$ cat config.mk
export PLATFORM = ihp-sg13g2
export DESIGN_NAME = segment_transition_ctrl
export DESIGN_NICKNAME = d
export VERILOG_FILES = /design/src/rtl/segment_pkg.sv /design/src/rtl/segment_transition_ctrl_gpio_sync.sv /design/src/rtl/segment_transition_ctrl.sv
export SDC_FILE = /design/constraint.sdc
export NUM_CORES = 1
export LEC_CHECK = 0
export ABC_AREA = 1
export ABC_CLOCK_PERIOD_IN_PS = 2800
export BUFFER_PORTS_ARGS = -buffer_cell sg13g2_buf_1
export CAP_MARGIN = 25
export CORE_AREA = 18 18 209 212
export DETAILED_ROUTE_END_ITERATION = 6
export DIE_AREA = 0 0 227 230
export GPL_TIMING_DRIVEN = 0
export PLACE_DENSITY_LB_ADDON = 0.25
export SLEW_MARGIN = 0
export SYNTH_ARGS = -nofsm -noshare
export SYNTH_HDL_FRONTEND = slang
export SYNTH_HIERARCHICAL = 1
export SYNTH_SLANG_ARGS = --single-unit
$ cat constraint.sdc
create_clock -name CLK -period 2.8 [get_ports CLK]
set_clock_uncertainty 0.2 [all_clocks]
set_input_delay 0 -clock CLK [delete_from_list [all_inputs] [get_ports CLK]]
set_output_delay 0 -clock CLK [all_outputs]
set_load 0.02 [all_outputs]
$ cat src/rtl/segment_pkg.sv
// Shared definitions for the segment transition controller: mode codes,
// controller states and the infinite-repeat marker.
package segment_pkg;

    localparam logic [7:0] TRANSITION_SYNC_IDX  = 8'h00;
    localparam logic [7:0] TRANSITION_SYS_TIME  = 8'h01;
    localparam logic [7:0] TRANSITION_GPIO      = 8'h02;
    localparam logic [7:0] TRANSITION_EXT       = 8'hF0;
    localparam logic [7:0] TRANSITION_IMMEDIATE = 8'hFF;

    // Wide enough for any REP_WIDTH up to 64; users slice the low bits.
    localparam logic [63:0] REP_INFINITE = '1;

    typedef enum logic [1:0] {
        ST_RUN,
        ST_WAIT_SYNC,
        ST_WAIT_TIME,
        ST_WAIT_GPIO
    } seg_state_t;

endpackage

$ cat src/rtl/segment_transition_ctrl_gpio_sync.sv
// Per-bit two-flop synchroniser followed by a rising-edge detector for the
// asynchronous GPIO trigger pins.
module gpio_edge_sync #(
    parameter int unsigned NUM_GPIO = 4
) (
    input  logic                CLK,
    input  logic                RST_N,
    input  logic [NUM_GPIO-1:0] GPIO_IN,
    output logic [NUM_GPIO-1:0] RISE
);

    logic [NUM_GPIO-1:0] meta_q;
    logic [NUM_GPIO-1:0] sync_q;
    logic [NUM_GPIO-1:0] prev_q;

    // Synchronise the pins and keep one older copy for edge detection.
    always_ff @(posedge CLK or negedge RST_N) begin
        if (!RST_N) begin
            meta_q <= '0;
            sync_q <= '0;
            prev_q <= '0;
        end else begin
            meta_q <= GPIO_IN;
            sync_q <= meta_q;
            prev_q <= sync_q;
        end
    end

    assign RISE = sync_q & ~prev_q;

endmodule

$ cat src/rtl/segment_transition_ctrl.sv
// Segment transition controller: owns the active segment, sample index and
// loop counter, and applies requested segment changes when their trigger
// (immediate, index wrap, system time or GPIO edge) arrives.
module segment_transition_ctrl
    import segment_pkg::*;
#(
    parameter  int unsigned NUM_SEGMENTS = 4,
    parameter  int unsigned IDX_WIDTH    = 16,
    parameter  int unsigned REP_WIDTH    = 32,
    parameter  int unsigned NUM_GPIO     = 4,
    localparam int unsigned SEG_W        = $clog2(NUM_SEGMENTS),
    localparam int unsigned GPIO_W       = $clog2(NUM_GPIO)
) (
    input  logic                 CLK,
    input  logic                 RST_N,
    input  logic                 UPDATE,
    input  logic [SEG_W-1:0]     REQ_SEGMENT,
    input  logic [7:0]           TRANSITION_MODE,
    input  logic [63:0]          TRANSITION_TIME,
    input  logic [IDX_WIDTH-1:0] CYCLE [NUM_SEGMENTS],
    input  logic [REP_WIDTH-1:0] REP [NUM_SEGMENTS],
    input  logic                 STEP,
    input  logic [63:0]          SYS_TIME,
    input  logic [NUM_GPIO-1:0]  GPIO_IN,
    output logic [SEG_W-1:0]     SEGMENT,
    output logic [IDX_WIDTH-1:0] IDX,
    output logic                 STOP,
    output logic                 PENDING,
    output logic                 SWITCHED,
    output logic                 REQ_ERR
);

    localparam logic [SEG_W-1:0]     LAST_SEG = SEG_W'(NUM_SEGMENTS - 1);
    localparam logic [REP_WIDTH-1:0] REP_INF  = REP_INFINITE[REP_WIDTH-1:0];

    seg_state_t           state_q, state_d;
    logic [SEG_W-1:0]     seg_q, seg_d;
    logic [IDX_WIDTH-1:0] idx_q, idx_d;
    logic [REP_WIDTH-1:0] loop_q, loop_d;
    logic                 stop_q, stop_d;
    logic                 ext_q, ext_d;
    logic                 switched_q, switched_d;
    logic                 req_err_q, req_err_d;
    logic [SEG_W-1:0]     req_seg_q, req_seg_d;
    logic [7:0]           mode_q, mode_d;
    logic [63:0]          time_q, time_d;
    logic                 time_hit_q, time_hit_d;

    logic [NUM_GPIO-1:0]  gpio_rise;
    logic [IDX_WIDTH-1:0] cycle_cur;
    logic [REP_WIDTH-1:0] rep_cur;
    logic                 at_end;
    logic                 trigger;
    logic                 accept;

    gpio_edge_sync #(
        .NUM_GPIO(NUM_GPIO)
    ) u_gpio_sync (
        .CLK    (CLK),
        .RST_N  (RST_N),
        .GPIO_IN(GPIO_IN),
        .RISE   (gpio_rise)
    );

    assign cycle_cur = CYCLE[seg_q];
    assign rep_cur   = REP[seg_q];
    // >= so a live CYCLE reduction below the current index wraps on the next STEP.
    assign at_end    = (idx_q >= cycle_cur);

    // State and playback registers.
    always_ff @(posedge CLK or negedge RST_N) begin
        if (!RST_N) begin
            state_q    <= ST_RUN;
            seg_q      <= '0;
            idx_q      <= '0;
            loop_q     <= '0;
            stop_q     <= 1'b0;
            ext_q      <= 1'b0;
            switched_q <= 1'b0;
            req_err_q  <= 1'b0;
            req_seg_q  <= '0;
            mode_q     <= '0;
            time_q     <= '0;
            time_hit_q <= 1'b0;
        end else begin
            state_q    <= state_d;
            seg_q      <= seg_d;
            idx_q      <= idx_d;
            loop_q     <= loop_d;
            stop_q     <= stop_d;
            ext_q      <= ext_d;
            switched_q <= switched_d;
            req_err_q  <= req_err_d;
            req_seg_q  <= req_seg_d;
            mode_q     <= mode_d;
            time_q     <= time_d;
            time_hit_q <= time_hit_d;
        end
    end

    // Next state: pending trigger first, then playback, then a new request.
    // A trigger applies the old request before a same-cycle UPDATE is
    // latched; an immediate UPDATE then overrides whatever the trigger did.
    always_comb begin
        state_d    = state_q;
        seg_d      = seg_q;
        idx_d      = idx_q;
        loop_d     = loop_q;
        stop_d     = stop_q;
        ext_d      = ext_q;
        switched_d = 1'b0;
        req_err_d  = 1'b0;
        req_seg_d  = req_seg_q;
        mode_d     = mode_q;
        time_d     = time_q;
        accept     = 1'b0;

        unique case (state_q)
            ST_WAIT_SYNC: trigger = STEP && (stop_q || at_end);
            ST_WAIT_TIME: trigger = time_hit_q;
            ST_WAIT_GPIO: trigger = gpio_rise[time_q[GPIO_W-1:0]];
            default:      trigger = 1'b0;
        endcase

        if (trigger) begin
            seg_d      = req_seg_q;
            idx_d      = '0;
            loop_d     = '0;
            stop_d     = 1'b0;
            ext_d      = (mode_q == TRANSITION_EXT);
            switched_d = 1'b1;
            state_d    = ST_RUN;
        end else if (STEP && !stop_q) begin
            if (at_end) begin
                if (rep_cur != REP_INF && loop_q >= rep_cur) begin
                    if (ext_q) begin
                        seg_d      = (seg_q == LAST_SEG) ? '0 : seg_q + 1'b1;
                        idx_d      = '0;
                        loop_d     = '0;
                        switched_d = 1'b1;
                    end else begin
                        idx_d  = cycle_cur;
                        stop_d = 1'b1;
                    end
                end else begin
                    idx_d  = '0;
                    loop_d = loop_q + 1'b1;
                end
            end else begin
                idx_d = idx_q + 1'b1;
            end
        end

        if (UPDATE) begin
            unique case (TRANSITION_MODE)
                TRANSITION_IMMEDIATE, TRANSITION_EXT: begin
                    accept     = 1'b1;
                    seg_d      = REQ_SEGMENT;
                    idx_d      = '0;
                    loop_d     = '0;
                    stop_d     = 1'b0;
                    ext_d      = (TRANSITION_MODE == TRANSITION_EXT);
                    switched_d = 1'b1;
                    state_d    = ST_RUN;
                end
                TRANSITION_SYNC_IDX: begin
                    accept  = 1'b1;
                    state_d = ST_WAIT_SYNC;
                end
                TRANSITION_SYS_TIME: begin
                    accept  = 1'b1;
                    state_d = ST_WAIT_TIME;
                end
                TRANSITION_GPIO: begin
                    accept  = 1'b1;
                    state_d = ST_WAIT_GPIO;
                end
                default: req_err_d = 1'b1;
            endcase
            if (accept) begin
                req_seg_d = REQ_SEGMENT;
                mode_d    = TRANSITION_MODE;
                time_d    = TRANSITION_TIME;
            end
        end

        // Cleared on a new request so a hit computed against the old
        // threshold cannot fire the replacement request.
        time_hit_d = accept ? 1'b0 : (SYS_TIME >= time_q);
    end

    assign SEGMENT  = seg_q;
    assign IDX      = idx_q;
    assign STOP     = stop_q;
    assign PENDING  = (state_q != ST_RUN);
    assign SWITCHED = switched_q;
    assign REQ_ERR  = req_err_q;

endmodule
# Word level (Yosys, flattened, before mapping)
# Cells that the tools add are included.
# W data, S select, Z words.
# classes
add_sub_neg,3
n_lt_le_gt_ge,5
n_eq_ne,10
mux,57
bitwise,3
n_reduce_logical,10
# op_table
cell,count
$mux W32,9
$mux W16,9
$bmux W32 S2,1
$ge A64 B64 Y1,1
$add A32 B1 Y32 const B,1
$bmux W16 S2,1
$ge A32 B32 Y1,1
$ne A32 B32 Y1 const B,1
$eq A8 B8 Y1 const B,3
$mux W1,24
$mux W2,10
$add A16 B1 Y16 const B,1
$ge A16 B16 Y1,1
$eq A8 B1 Y1 const B,1
$eq A8 B2 Y1 const B,1
$logic_not A8 Y1,1
$pmux W2 S4,1
$eq A2 B2 Y1 const B,3
$reduce_or A5 Y1,1
$and A4 B4 Y4,1
$not A4 Y4,1
$ge A3 B3 Y1 const B,1
$logic_and A1 B1 Y1,3
$lt A2 B3 Y1 const B,1
other kinds (10),10
# totals
reg_bits,143
output_inout_bits,22
elab_cells,103

# Longest topological paths before layout
# Gate-level depths: netlist of run 1.
# depth
ltp_word,12
ltp_mapped,29
mapped_depth_nobuf,26

# Modules after synthesis
# Netlist of run 1, hierarchy kept.
# by_module_without_submodules
mod,instances,cells_each,area_per_inst_um2,seq_area_each_um2
segment_transition_ctrl,1,1551,18787.6,6417.5
gpio_edge_sync,1,20,660.4,587.9

# Least setup slack after synthesis of run 1
# Ideal clock, no wire load.
# synth_path
kind,register to register
start,reg seg_q[0] (netlist: SEGMENT[0])
end,reg seg_q[0] (netlist: SEGMENT[0])
setup_ps,128
arrival_ps,1958
t_required_ps,2472
setup_slack_ps,515
stages_incl_launch_ff,23
period_less_slack_ps,2285
path_cell_list,dfrbpq_1 > buf_16 > buf_16 > buf_16 > buf_16 > o21ai_1 > nand2_2 > nand2_2 > nand3_1 > nor2_2 > and2_1 > nand2b_1 > nor4_2 > nand2_1 > nand2_2 > nand3_1 > buf_4 > nor2_2 > inv_4 > buf_8 > nand2_2 > nand3_1 > a22oi_1
# synth_via
elab_chain_cells,12
# synth_rtl
element,line,text
from (decl),segment_transition_ctrl.sv:37,"logic [SEG_W-1:0] seg_q, seg_d;"
from (signal assigned),segment_transition_ctrl.sv:87,seg_q <= seg_d;
$not A2 Y3 (not written as such),"segment_transition_ctrl.sv:65, segment_transition_ctrl.sv:66",
$bmux W32 S2,segment_transition_ctrl.sv:66,assign rep_cur = REP[seg_q];
$mux W32 (not written as such) (2 in series),segment_transition_ctrl.sv:66,
$ge A32 B32 Y1 / $ne A32 B32 Y1 (equally long branches),segment_transition_ctrl.sv:135,if (rep_cur != REP_INF && loop_q >= rep_cur) begin
$logic_and A1 B1 Y1,segment_transition_ctrl.sv:135,
$mux W2,segment_transition_ctrl.sv:135,
$mux W2,segment_transition_ctrl.sv:134,if (at_end) begin
$mux W2,segment_transition_ctrl.sv:133,end else if (STEP && !stop_q) begin
$mux W2 (*),segment_transition_ctrl.sv:125,if (trigger) begin
$mux W2,segment_transition_ctrl.sv:155,unique case (TRANSITION_MODE)
$mux W2 (*),segment_transition_ctrl.sv:154,if (UPDATE) begin
via seg_d[0],segment_transition_ctrl.sv:37,
# Mark *: on every way through the listed nets, which the timed path passes. The rest lies on a longest branch. The select of a mux whose other input is x is not followed.
# A chain may end at the register's enable or synchronous reset.

# Worst setup path after layout of run 1
# layout_path
start,reg seg_q[0] (netlist: SEGMENT[0])
end,reg loop_q[17]
# layout_via
elab_chain_cells,12
# layout_rtl
element,line,text
$not A2 Y3 (not written as such) (*),"segment_transition_ctrl.sv:65, segment_transition_ctrl.sv:66",
$bmux W32 S2,segment_transition_ctrl.sv:66,
$mux W32 (not written as such) (2 in series),segment_transition_ctrl.sv:66,
$ge A32 B32 Y1 / $ne A32 B32 Y1 (equally long branches),segment_transition_ctrl.sv:135,
$logic_and A1 B1 Y1,segment_transition_ctrl.sv:135,
$mux W32,segment_transition_ctrl.sv:135,
$mux W32,segment_transition_ctrl.sv:134,
$mux W32,segment_transition_ctrl.sv:133,
$mux W32 (*),segment_transition_ctrl.sv:125,
$mux W32,segment_transition_ctrl.sv:155,
$mux W32 (*),segment_transition_ctrl.sv:154,
via loop_d[17],segment_transition_ctrl.sv:39,"logic [REP_WIDTH-1:0] loop_q, loop_d;"
to (signal assigned),segment_transition_ctrl.sv:89,loop_q <= loop_d;
to (decl),segment_transition_ctrl.sv:39,
# Marked as above.

==> metrics.yaml, run 1 <==
status:
  outcome: "finished with violations"
  failed_checks: "fanout limit, setup timing"
die:
  fp.coreArea_sq_um: 36740
  die_height_um: 230
  floorplan.die_area_sq_um: 52210
  die_width_um: 227
  i_o_pin_count: 360
  start_util: 0.5295
  well_tap_count: 0
  floorplan.rows: 51
finish:
  area_overhead_of_the_layout_relative_to_synthesis_pct: 51.29
  post_route_cells_drive_above_1_share: 0.1182
  leading_cell_types_in_the_layout_fill_and_taps_excluded: "491 x sg13g2_buf_1, 268 x sg13g2_inv_1, 259 x sg13g2_nand2_1"
  diodes: 0
  layout_commonest_cell: "sg13g2_buf_1"
  fillerInstances: 1303
  fin_nets: 2685
  postLayoutCellArea_sq_um: 29430
grt:
  antenna_found_initial: 0
  grt_max_degree: 17
  grt_first_pass_wirelength_mm: 107.3
  globalRouteOverflowTotal: 0
  gr-usage-all-layers: 0.1805
  first_global_vias: 14340
timing:
  tightestPinTransition_ns: 0.3814
  postLayoutSetupSlackWorst_ns: -0.05840
  final-setup-viol-count: 21
  fin_crit_sh: 1.021
  slew_headroom: 0.8479
  min_period_ns: 2.858
  grt_setup_unrepaired: "true"
  fin_setup_tns_ns: -0.3219
  hold_viol_final: 0
  slew_viol_final: 0
  fanout_violations: 1
  timing.fmax_mhz: 349.8
critical_path:
  critical_path_required_ns: 2.85
  slowest_delay_ns: 0.22
  timing_worst_setup_path_type: "register to register"
  depth_of_the_worst_register_to_register_path: 25
  r2r-end: "loop_q[17]"
  worst-path-buf-inv: 11
  path_delay_family: "simple AND/OR/NAND/NOR gates"
  worst-endpoint-arrival_ns: 2.91
  regToRegStartpoint: "SEGMENT[0]"
  worst-path-max-fanout: 8
  worstSetupEndpointType: "register"
  ff2ff_setup_slack_ns: -0.06
  cp_common_cell: "sg13g2_buf_16"
  cpMaxStageDelayCell: "sg13g2_nand3b_1"
  critical_path.startpoint_type: "register"
clocking:
  cts_tree: "done"
  htreeDepth: 5
  clk_pin_slew_worst_paths_ns: 0.03
  clock_sinks: 143
  cts-buffers-inserted: 49
  ctsRootBufferMaster: "sg13g2_buf_8"
  clock_path_buffers: 3
  worst_skew_pair.late_latency_ns: 0.37
power:
  power.share.sequential: 0.311
  p_sw_frac: 0.3431
  power-per-cell-area_nw_per_um2: 397.2
  p_comb_frac: 0.473
  power.static_leakage_uw: 0.7787
  internal_cell_power_uw: 7676
  p_clk_frac: 0.216
  ir_worst_vdd_v: 0.02201
  p_sw_uw: 4010
placed_design:
  place.port_buffers: 359
  routability_congestion_estimate_from_global_placement: 0.5909
  dpl-instance-area_sq_um: 22670
  dp_hpwl_mm: 47.48
hold_path:
  hold_path_depth: 0
  whs_endpoint: "u_gpio_sync/prev_q[0]"
  timing.hold.worst.start: "u_gpio_sync/sync_q[0]"
  worst_hold_path_type: "register to register"
routing:
  topRoutingLayerUsed: "Metal5"
  drt_pre_antenna_iters: 7
  detailedRoute.firstIterationViolations: 1991
  routed_via_density: 6.690
  post-route-drc-count: 0
  detailroute.wirelength.metal4_mm: 12.00
  routed-via-count: 15790
  total_detailed_routing_wirelength_mm: 76.65
  wl_per_cell_um: 32.48
  ant_nets: 0
  metal3WireLength_mm: 31.52
  wirelength_metal2_mm: 32.79
yosys:
  post_synthesis_instance_area_sq_um: 19450
  synth_top_area_share: 0.3602
  synth_area_leaders: "sg13g2_dfrbpq_1 36%, sg13g2_nand2_1 11%, sg13g2_o21ai_1 8.8%, sg13g2_inv_1 7.2%, sg13g2_a21oi_1 6.6%"
  synth_largest_area_cell: "sg13g2_dfrbpq_1"
  yosys_warnings: 4
  yosys_most_used_dff: "sg13g2_dfrbpq_1"
  sequential_element_share_of_the_synthesized_area: 0.3602
  synthesis.instances: 1571
  yosys_register_bits: 143
  synth_fp_nets: 1909
  post_synth_num_cell_types: 36
  synthesis.area_per_instance_sq_um: 12.38
job:
  cap_violations: 0
Yosys cell counts, drive strengths merged, types with 18 or more instances:
master and instances:
dfrbpq 143, o21ai 188, a21oi 142, nand3 52, nor3 55, nand2 303
buf 64, nor2 178, a22oi 61, nor2b 18, nor4 20, nand2b 19
inv 269
final cells by class:
class / instances / area (sq um) / area share
clock buffer: 49 / 1504 / 0.05112
buffer: 63 / 1461 / 0.04964
timing repair buffer: 726 / 7913 / 0.2689
multi-input combinational: 1095 / 9947 / 0.3380
clock inverter: 15 / 81.65 / 0.002775
sequential: 143 / 7009 / 0.2382
inverter: 269 / 1511 / 0.05136
worst max-delay path by stage:
stage	from	depth (start not counted)	end	slack, ns
6_report	SEGMENT[0]	25	loop_q[17]	-0.06
3_3_place_gp	RST_N	1	SWITCHED	-1.09
3_5_place_dp	SEGMENT[0]	26	IDX[9]	-1.30
4_1_cts	SEGMENT[1]	23	loop_q[17]	0.007
2_1_floorplan	SEGMENT[0]	22	SEGMENT[0]	0.51
5_1_grt	SEGMENT[0]	24	loop_q[11]	-0.15
power by group through the flow:
stage	Sequential [uW]	Combinational (uW)	Clock, uW
floorplan	3620	2690	0
global placement	3630	3640	0
detailed placement	3610	3930	0
CTS	3590	4610	2490
global route	3660	5850	2620
finish	3630	5530	2530
metrics by stage:
step,hold WS (ns),total power [uW],std cells,util,setup WS (ns)
after global placement,-0.1162,7272,1930,0.6004,-1.087
after detailed placement,-0.1162,7532,2015,0.6172,-1.303
final,0.01691,11690,2360,0.8010,-0.05840
after floorplan,-0.1678,6314,1571,-,0.5150
after CTS,0.004529,10690,2296,0.7641,0.007179
after global routing,0.005004,12130,2360,0.8010,-0.1459
registers in the layout (all words and copies together), names as in the netlist, 2 cells and up:
name and cells:
mode_q 8, IDX 16, loop_q 32, u_gpio_sync/sync_q 4, req_seg_q 2, u_gpio_sync/meta_q 4, u_gpio_sync/prev_q 4, time_q 64
SEGMENT 2, state_q 2
per-layer routing:
| layer | track usage | vias to the layer above |
|---|---|---|
| Metal5 | 0.0006654 | - |
| Metal4 | 0.03797 | 63 |
| Metal3 | 0.2671 | 1621 |
| Metal2 | 0.4408 | 7290 |
| Metal1 | - | 6814 |
cell families after synthesis:
group,Yosys count,share of synthesized area
flip-flops,143,0.3602
multiplexers,6,0.005598
buffers and inverters,333,0.1448
AO/OA/AOI/OAI,403,0.1965
AND/OR/NAND/NOR,681,0.2892
XOR/XNOR,5,0.003732
what timing repair did:
item / in CTS / in global routing
resized for setup: 98 / 113
setup buffers: 20 / 66
setup endpoints to repair: 55 / 84
endpoints found under the hold margin: 111 / 0
cloned: 0 / 0
hold buffers: 197 / 0
pin swaps: 28 / 70
Note: power is estimated with default switching activity, not from simulation.
==> inputs of run 2 (changes only) <==
--- a/config.mk
+++ b/config.mk
@@ -5,13 +5,13 @@
 export SDC_FILE = /design/constraint.sdc
 export NUM_CORES = 1
 export LEC_CHECK = 0
-export ABC_AREA = 1
 export ABC_CLOCK_PERIOD_IN_PS = 2800
 export BUFFER_PORTS_ARGS = -buffer_cell sg13g2_buf_1
 export CAP_MARGIN = 25
-export CORE_AREA = 18 18 209 212
+export CORE_AREA = 18 18 296 299
+export CTS_BUF_LIST = sg13g2_buf_4 sg13g2_buf_8 sg13g2_buf_16
 export DETAILED_ROUTE_END_ITERATION = 6
-export DIE_AREA = 0 0 227 230
+export DIE_AREA = 0 0 314 317
 export GPL_TIMING_DRIVEN = 0
 export PLACE_DENSITY_LB_ADDON = 0.25
 export SLEW_MARGIN = 0
==> metrics.yaml, run 2 <==
die:
  die_width_um: 314  # was 227 um
  i_o_pin_count: 360  # unchanged
  fp.coreArea_sq_um: 77610  # was 36,740 sq um
  start_util: 0.2469  # was 0.5295
  floorplan.die_area_sq_um: 99540  # was 52,210 sq um
  die_height_um: 317  # was 230 um
  floorplan.rows: 74  # was 51
  well_tap_count: 0  # unchanged
timing:
  final-setup-viol-count: 0  # was 21
  slew_viol_final: 0  # unchanged
  fanout_violations: 1  # unchanged
  hold-worst-slack_ns: -0.008109  # was 0.01691 ns
  fin_setup_tns_ns: 0  # was -0.3219 ns
  min_period_ns: 2.696  # was 2.858 ns
  grt_setup_unrepaired: "true"  # unchanged
  hold_viol_final: 1  # was 0
  fin_crit_sh: 0.9629  # was 1.021
  timing.fmax_mhz: 370.9  # was 349.8 MHz
  tightestPinTransition_ns: 0.5422  # was 0.3814 ns
  slew_headroom: 0.7838  # was 0.8479
yosys:
  synth_area_leaders: "sg13g2_dfrbpq_1 37%, sg13g2_mux4_1 9.5%, sg13g2_mux2_1 8.1%, sg13g2_o21ai_1 4.1%, sg13g2_nand2b_1 3.9%"  # was sg13g2_dfrbpq_1 36%, sg13g2_nand2_1 11%, sg13g2_o21ai_1 8.8%, sg13g2_inv_1 7.2%, sg13g2_a21oi_1 6.6%
  synthesis.instances: 1180  # was 1,571
  yosys_most_used_dff: "sg13g2_dfrbpq_1"  # unchanged
  yosys_register_bits: 143  # unchanged
  post_synth_most_frequent_cells: "143 x sg13g2_dfrbpq_1, 86 x sg13g2_mux2_1, 86 x sg13g2_o21ai_1"  # was 286 x sg13g2_nand2_1, 258 x sg13g2_inv_1, 188 x sg13g2_o21ai_1
  synth_largest_area_cell: "sg13g2_dfrbpq_1"  # unchanged
  synth_fp_nets: 1518  # was 1,909
  sequential_element_share_of_the_synthesized_area: 0.3656  # was 0.3602
  synthMostInstantiatedCell: "sg13g2_dfrbpq_1"  # was sg13g2_nand2_1
  synth_top_area_share: 0.3656  # was 0.3602
  post_synthesis_instance_area_sq_um: 19160  # was 19,450 sq um
  post_synth_num_cell_types: 36  # unchanged
  yosys_warnings: 4  # unchanged
  synthesis.area_per_instance_sq_um: 16.24  # was 12.38 sq um
finish:
  seqCellArea_sq_um: 7009  # unchanged
  diodes: 0  # unchanged
  area_overhead_of_the_layout_relative_to_synthesis_pct: 46.84  # was 51.29%
  layout_commonest_cell: "sg13g2_buf_1"  # unchanged
  fillerInstances: 4972  # was 1,303
  leading_cell_types_in_the_layout_fill_and_taps_excluded: "471 x sg13g2_buf_1, 141 x sg13g2_dfrbpq_1, 136 x sg13g2_dlygate4sd3_1"  # was 491 x sg13g2_buf_1, 268 x sg13g2_inv_1, 259 x sg13g2_nand2_1
  multi_input_comb_area_sq_um: 11060  # was 9947 sq um
  final_cells: 1855  # was 2,360
  max_reg_flops: 64  # unchanged
  max_flop_register: "time_q"  # unchanged
  fin_util: 0.3626  # was 0.8010
  post_route_cells_drive_above_1_share: 0.08571  # was 0.1182
  fin_nets: 2180  # was 2,685
critical_path:
  ff2ff_setup_slack_ns: 0.10  # was -0.06 ns
  timing_worst_setup_path_type: "register to register"  # unchanged
  timing.critical_path.to: "IDX[14]"  # was loop_q[17]
  critical_path.startpoint_type: "register"  # unchanged
  worst-endpoint-arrival_ns: 2.66  # was 2.91 ns
  worstSetupEndpointType: "register"  # unchanged
  regToRegStartpoint: "SEGMENT[0]"  # unchanged
  launch_point_of_the_worst_path: "SEGMENT[0]"  # unchanged
  depth_of_the_worst_register_to_register_path: 16  # was 25
  r2r-end: "IDX[14]"  # was loop_q[17]
  worst-path-max-fanout: 8  # unchanged
  critical_path_required_ns: 2.76  # was 2.85 ns
clocking:
  ctsRootBufferMaster: "sg13g2_buf_16"  # was sg13g2_buf_8
  clock_path_buffers: 3  # unchanged
  cts-buffers-inserted: 49  # unchanged
  htreeDepth: 5  # unchanged
  worst_skew_pair.late_latency_ns: 0.30  # was 0.37 ns
  clock_sinks: 143  # unchanged
  clk_pin_slew_worst_paths_ns: 0.02  # was 0.03 ns
  cts_tree: "done"  # unchanged
grt:
  gr-usage-all-layers: 0.08451  # was 0.1805
  grt_max_degree: 17  # unchanged
  first_global_vias: 11920  # was 14,340
  globalRouteOverflowTotal: 0  # unchanged
  antenna_found_initial: 0  # unchanged
  grt_first_pass_wirelength_mm: 94.68  # was 107.3 mm
routing:
  routed-via-count: 11540  # was 15,790
  total_detailed_routing_wirelength_mm: 65.97  # was 76.65 mm
  post-route-drc-count: 0  # unchanged
  detailedRoute.firstIterationViolations: 796  # was 1,991
  wl_per_cell_um: 35.56  # was 32.48 um
  drt_pre_antenna_iters: 5  # was 7
  ant_nets: 0  # unchanged
  routed_via_density: 6.222  # was 6.690
status:
  failed_checks: "hold timing, fanout limit"  # was fanout limit, setup timing
  outcome: "finished with violations"  # unchanged
power:
  design_power_uw: 8575  # was 11,690 uW
  ir_worst_vdd_v: 0.008778  # was 0.02201 V
  power.static_leakage_uw: 3.304  # was 0.7787 uW
  power-per-cell-area_nw_per_um2: 304.7  # was 397.2 nW/um^2
placed_design:
  dp_hpwl_mm: 53.19  # was 47.48 mm
  routability_congestion_estimate_from_global_placement: 0.5636  # was 0.5909
  place.port_buffers: 359  # unchanged
  dpl.cell_count: 1607  # was 2,015
hold_path:
  worst_hold_path_type: "primary input to async pin"  # was register to register
job:
  cap_violations: 0  # unchanged
==> run 2: cell types whose count changed after synthesis, sizes merged, moves of 31 or more <==
cell and change:
nor2b +33, nor2 -132, nand2 -237, o21ai -102, mux2 +80, nand2b +64
a21oi -76, inv -195, mux4 +48, a22oi -31
==> run 2: timing repair <==
action,CTS,global route
gates resized for setup,88,49
hold buffers,124,12
endpoints found under the setup margin,54,63
hold endpoints to repair,99,12
pin swaps,17,27
setup buffers,32,19
==> run 2: worst min-delay path by stage <==
stage                              startpoint                    end  slack, ns  depth (start not counted)
after floorplan                    GPIO_IN[0]  u_gpio_sync/meta_q[0]      -0.17                          0
after CTS                 TRANSITION_TIME[51]             time_q[51]     0.0002                          3
after global placement             GPIO_IN[2]  u_gpio_sync/meta_q[2]      -0.11                          1
final                                   RST_N              loop_q[7]     -0.008                          2
after detailed placement           GPIO_IN[1]  u_gpio_sync/meta_q[1]      -0.11                          1
after global routing      TRANSITION_TIME[40]             time_q[40]     0.0006                          3
==> run 2: cell families after synthesis <==
kind of cell | count (synthesis) | synth area share
mux | 134 | 0.1769
xor+xnor | 36 | 0.02727
compound gates | 221 | 0.1181
buf+inv | 145 | 0.06183
simple gates | 501 | 0.2503
flops | 143 | 0.3656
==> run 2: through the flow <==
stage	area, sq um	worst slack, ns
final	28140	0.1040
after global routing	28140	-0.04496
after CTS	27360	-0.006420
after detailed placement	22260	-1.494
after global placement	21770	-1.519
after floorplan	19160	0.4792
==> run 2: critical path, cell delays in order, from the launching register on <==
cell             delay, ns
sg13g2_dfrbpq_2       0.22
sg13g2_buf_16         0.09
sg13g2_buf_16         0.08
sg13g2_buf_2          0.10
sg13g2_mux4_1         0.31
sg13g2_nand2b_1       0.10
sg13g2_nand4_1        0.15
sg13g2_nor4_2         0.18
sg13g2_nand3_1        0.11
sg13g2_o21ai_1        0.19
sg13g2_a21oi_2        0.16
sg13g2_buf_2          0.12
sg13g2_nor3_2         0.20
sg13g2_buf_8          0.14
sg13g2_buf_16         0.07
sg13g2_o21ai_1        0.08
sg13g2_nor3_2         0.08
==> run 2: per-layer routing <==
| metal | part of all wire | track usage | wire, um | vias to the layer above |
|---|---|---|---|---|
| Metal1 | - | - | - | 5802 |
| Metal2 | 0.52 | 0.2048 | 34470 | 5400 |
| Metal3 | 0.44 | 0.1363 | 28880 | 339 |
| Metal4 | 0.040 | 0.003411 | 2618 | 0 |
| Metal5 | 0 | 0 | 0 | - |
==> run 2: power by group <==
group          total [uW]  switching (uW)  internal, uW
logic                1800             795          1000
clock network        3530             976          2550
registers            3250             134          3110
==> run 2: final cells by class <==
| cell class | count | area share |
|---|---|---|
| sequential | 143 | 0.2491 |
| buffer | 69 | 0.03534 |
| timing repair buffer | 613 | 0.2261 |
| clock inverter | 15 | 0.002902 |
| multi-input combinational | 892 | 0.3932 |
| inverter | 74 | 0.01438 |
| clock buffer | 49 | 0.07899 |
==> inputs of run 3 (changes only) <==
--- a/config.mk
+++ b/config.mk
@@ -8,12 +8,13 @@
 export ABC_CLOCK_PERIOD_IN_PS = 2800
 export BUFFER_PORTS_ARGS = -buffer_cell sg13g2_buf_1
 export CAP_MARGIN = 25
-export CORE_AREA = 18 18 296 299
+export CORE_AREA = 18 18 268 271
 export CTS_BUF_LIST = sg13g2_buf_4 sg13g2_buf_8 sg13g2_buf_16
 export DETAILED_ROUTE_END_ITERATION = 6
-export DIE_AREA = 0 0 314 317
+export DIE_AREA = 0 0 286 289
 export GPL_TIMING_DRIVEN = 0
 export PLACE_DENSITY_LB_ADDON = 0.25
+export RECOVER_POWER = 100
 export SLEW_MARGIN = 0
 export SYNTH_ARGS = -nofsm -noshare
 export SYNTH_HDL_FRONTEND = slang
==> metrics.yaml, run 3 (same netlist as run 2, synthesis figures left out) <==
placed_design:
  place.port_buffers: 359  # unchanged
  pre_cts_worst_setup_slack_ns: -1.564  # was -1.494 ns
  dp_hpwl_mm: 50.37  # was 53.19 mm
  dpl-instance-area_sq_um: 22250  # was 22,260 sq um
  routability_congestion_estimate_from_global_placement: 0.5944  # was 0.5636
  dpl.cell_count: 1605  # was 1,607
timing:
  grt_setup_unrepaired: "true"  # unchanged
  fanout_violations: 1  # unchanged
  fin_crit_sh: 0.9947  # was 0.9629
  slew_headroom: 0.7933  # was 0.7838
  hold_viol_final: 0  # was 1
  postLayoutSetupSlackWorst_ns: 0.01496  # was 0.1040 ns
  min_period_ns: 2.785  # was 2.696 ns
  timing.fmax_mhz: 359.1  # was 370.9 MHz
  slew_viol_final: 0  # unchanged
  tightestPinTransition_ns: 0.5182  # was 0.5422 ns
  final-setup-viol-count: 0  # unchanged
clocking:
  clk_pin_slew_worst_paths_ns: 0.03  # was 0.02 ns
  clock_path_buffers: 3  # unchanged
  cts_tree: "done"  # unchanged
  worst_skew_pair.late_latency_ns: 0.37  # was 0.30 ns
  clock_sinks: 143  # unchanged
  ctsRootBufferMaster: "sg13g2_buf_8"  # was sg13g2_buf_16
  cts-buffers-inserted: 49  # unchanged
  htreeDepth: 5  # unchanged
die:
  die_width_um: 286  # was 314 um
  well_tap_count: 0  # unchanged
  fp.coreArea_sq_um: 62270  # was 77,610 sq um
  start_util: 0.3077  # was 0.2469
  die_height_um: 289  # was 317 um
  i_o_pin_count: 360  # unchanged
  floorplan.die_area_sq_um: 82650  # was 99,540 sq um
  floorplan.rows: 66  # was 74
critical_path:
  path_delay_family: "buffers and inverters"  # was simple AND/OR/NAND/NOR gates
  launch_point_of_the_worst_path: "SEGMENT[0]"  # unchanged
  worst-path-max-fanout: 8  # unchanged
  cp_cell_sequence: "buf_2 > buf_8 > buf_8 > mux4_1 > xnor2_1 > nor2_1 > and4_1 > and3_1 > nand4_1 > a221oi_1 > buf_4 > buf_16 > buf_16 > buf_16 > nand3_1 > buf_1 > nand3_1 > a21oi_1"  # was buf_16 > buf_16 > buf_2 > mux4_1 > nand2b_1 > nand4_1 > nor4_2 > nand3_1 > o21ai_1 > a21oi_2 > buf_2 > nor3_2 > buf_8 > buf_16 > o21ai_1 > nor3_2
  worst-path-buf-inv: 8  # was 6
  slowest_delay_ns: 0.33  # was 0.31 ns
  worst-endpoint-arrival_ns: 2.83  # was 2.66 ns
  timing_worst_setup_path_type: "register to register"  # unchanged
  critical_path_required_ns: 2.84  # was 2.76 ns
  cpMaxStageDelayCell: "sg13g2_mux4_1"  # unchanged
  critical_path.startpoint_type: "register"  # unchanged
  worstSetupEndpointType: "register"  # unchanged
  cp_common_cell: "sg13g2_buf_16"  # unchanged
  regToRegStartpoint: "SEGMENT[0]"  # unchanged
finish:
  area_overhead_of_the_layout_relative_to_synthesis_pct: 50.35  # was 46.84%
  postLayoutCellArea_sq_um: 28810  # was 28,140 sq um
  leading_cell_types_in_the_layout_fill_and_taps_excluded: "479 x sg13g2_buf_1, 186 x sg13g2_dlygate4sd3_1, 142 x sg13g2_dfrbpq_1"  # was 471 x sg13g2_buf_1, 141 x sg13g2_dfrbpq_1, 136 x sg13g2_dlygate4sd3_1
  final_cells: 1924  # was 1,855
  max_reg_flops: 64  # unchanged
  layout_commonest_cell: "sg13g2_buf_1"  # unchanged
  max_flop_register: "time_q"  # unchanged
  diodes: 0  # unchanged
  fin_util: 0.4626  # was 0.3626
  fin_nets: 2249  # was 2,180
  post_route_cells_drive_above_1_share: 0.09875  # was 0.08571
power:
  power-per-cell-area_nw_per_um2: 264.9  # was 304.7 nW/um^2
  ir_worst_vdd_v: 0.005910  # was 0.008778 V
  power.static_leakage_uw: 2.327  # was 3.304 uW
  design_power_uw: 7632  # was 8575 uW
hold_path:
  worst_hold_path_type: "register to register"  # was primary input to async pin
  timing.hold.worst.start: "u_gpio_sync/sync_q[0]"
routing:
  wl_per_cell_um: 33.88  # was 35.56 um
  routed-via-count: 12060  # was 11,540
  detailedRoute.firstIterationViolations: 885  # was 796
  drt_pre_antenna_iters: 4  # was 5
  routed_via_density: 6.266  # was 6.222
  total_detailed_routing_wirelength_mm: 65.18  # was 65.97 mm
  ant_nets: 0  # unchanged
  post-route-drc-count: 0  # unchanged
status:
  failed_checks: "fanout limit"  # was hold timing, fanout limit
  outcome: "finished with violations"  # unchanged
grt:
  grt_first_pass_wirelength_mm: 93.48  # was 94.68 mm
  antenna_found_initial: 0  # unchanged
  first_global_vias: 12110  # was 11,920
  grt_max_degree: 17  # unchanged
  globalRouteOverflowTotal: 0  # unchanged
  gr-usage-all-layers: 0.09925  # was 0.08451
job:
  cap_violations: 0  # unchanged
run 3: cell type report:
| type | count | area (sq um) |
|---|---|---|
| clock inverter | 15 | 81.65 |
| fill | 3707 | 33460 |
| inverter | 74 | 411.9 |
| sequential | 143 | 7007 |
| clock buffer | 49 | 1504 |
| multi-input combinational | 892 | 11150 |
| buffer | 70 | 1007 |
| timing repair buffer | 681 | 7650 |
run 3: where the power goes:
part,switching [uW],total (uW),internal [uW]
clock network,797,2510,1710
logic,809,1880,1070
registers,134,3240,3110
total,1740,7630,5890
run 3: metal layers:
| layer | up-vias | track usage | wire length, um |
|---|---|---|---|
| Metal2 | 5707 | 0.2478 | 35070 |
| Metal3 | 402 | 0.1551 | 27670 |
| Metal4 | 2 | 0.002458 | 2419 |
| Metal5 | - | 0.0002929 | 22 |
| Metal1 | 5944 | - | - |
run 3: stage by stage:
step	hold WS, ns	TNS (ns)
after floorplan	-0.1678	0
after CTS	0.001262	0
after detailed placement	-0.1114	-69.55
final	0.005002	0
after global routing	0.004386	-3.334
after global placement	-0.1141	-191.51
run 3: path summary, 6_finish.rpt:
check / depth (start not counted) / slack, ns / end
max: 18 / 0.01 / loop_q[15]
min: 0 / 0.005 / u_gpio_sync/prev_q[0]
max reg2reg: 18 / 0.01 / loop_q[15]
min reg2reg: 0 / 0.005 / u_gpio_sync/prev_q[0]
max in group asynchronous: 5 / 1.62 / loop_q[25]
min in group asynchronous: 3 / 0.06 / REQ_ERR
run 3: timing repair:
item	CTS	global route
endpoints found under the hold margin	102	1
setup buffers	33	40
resized for setup	94	87
setup endpoints to repair	54	52
hold buffers	185	1
pin swaps	22	44
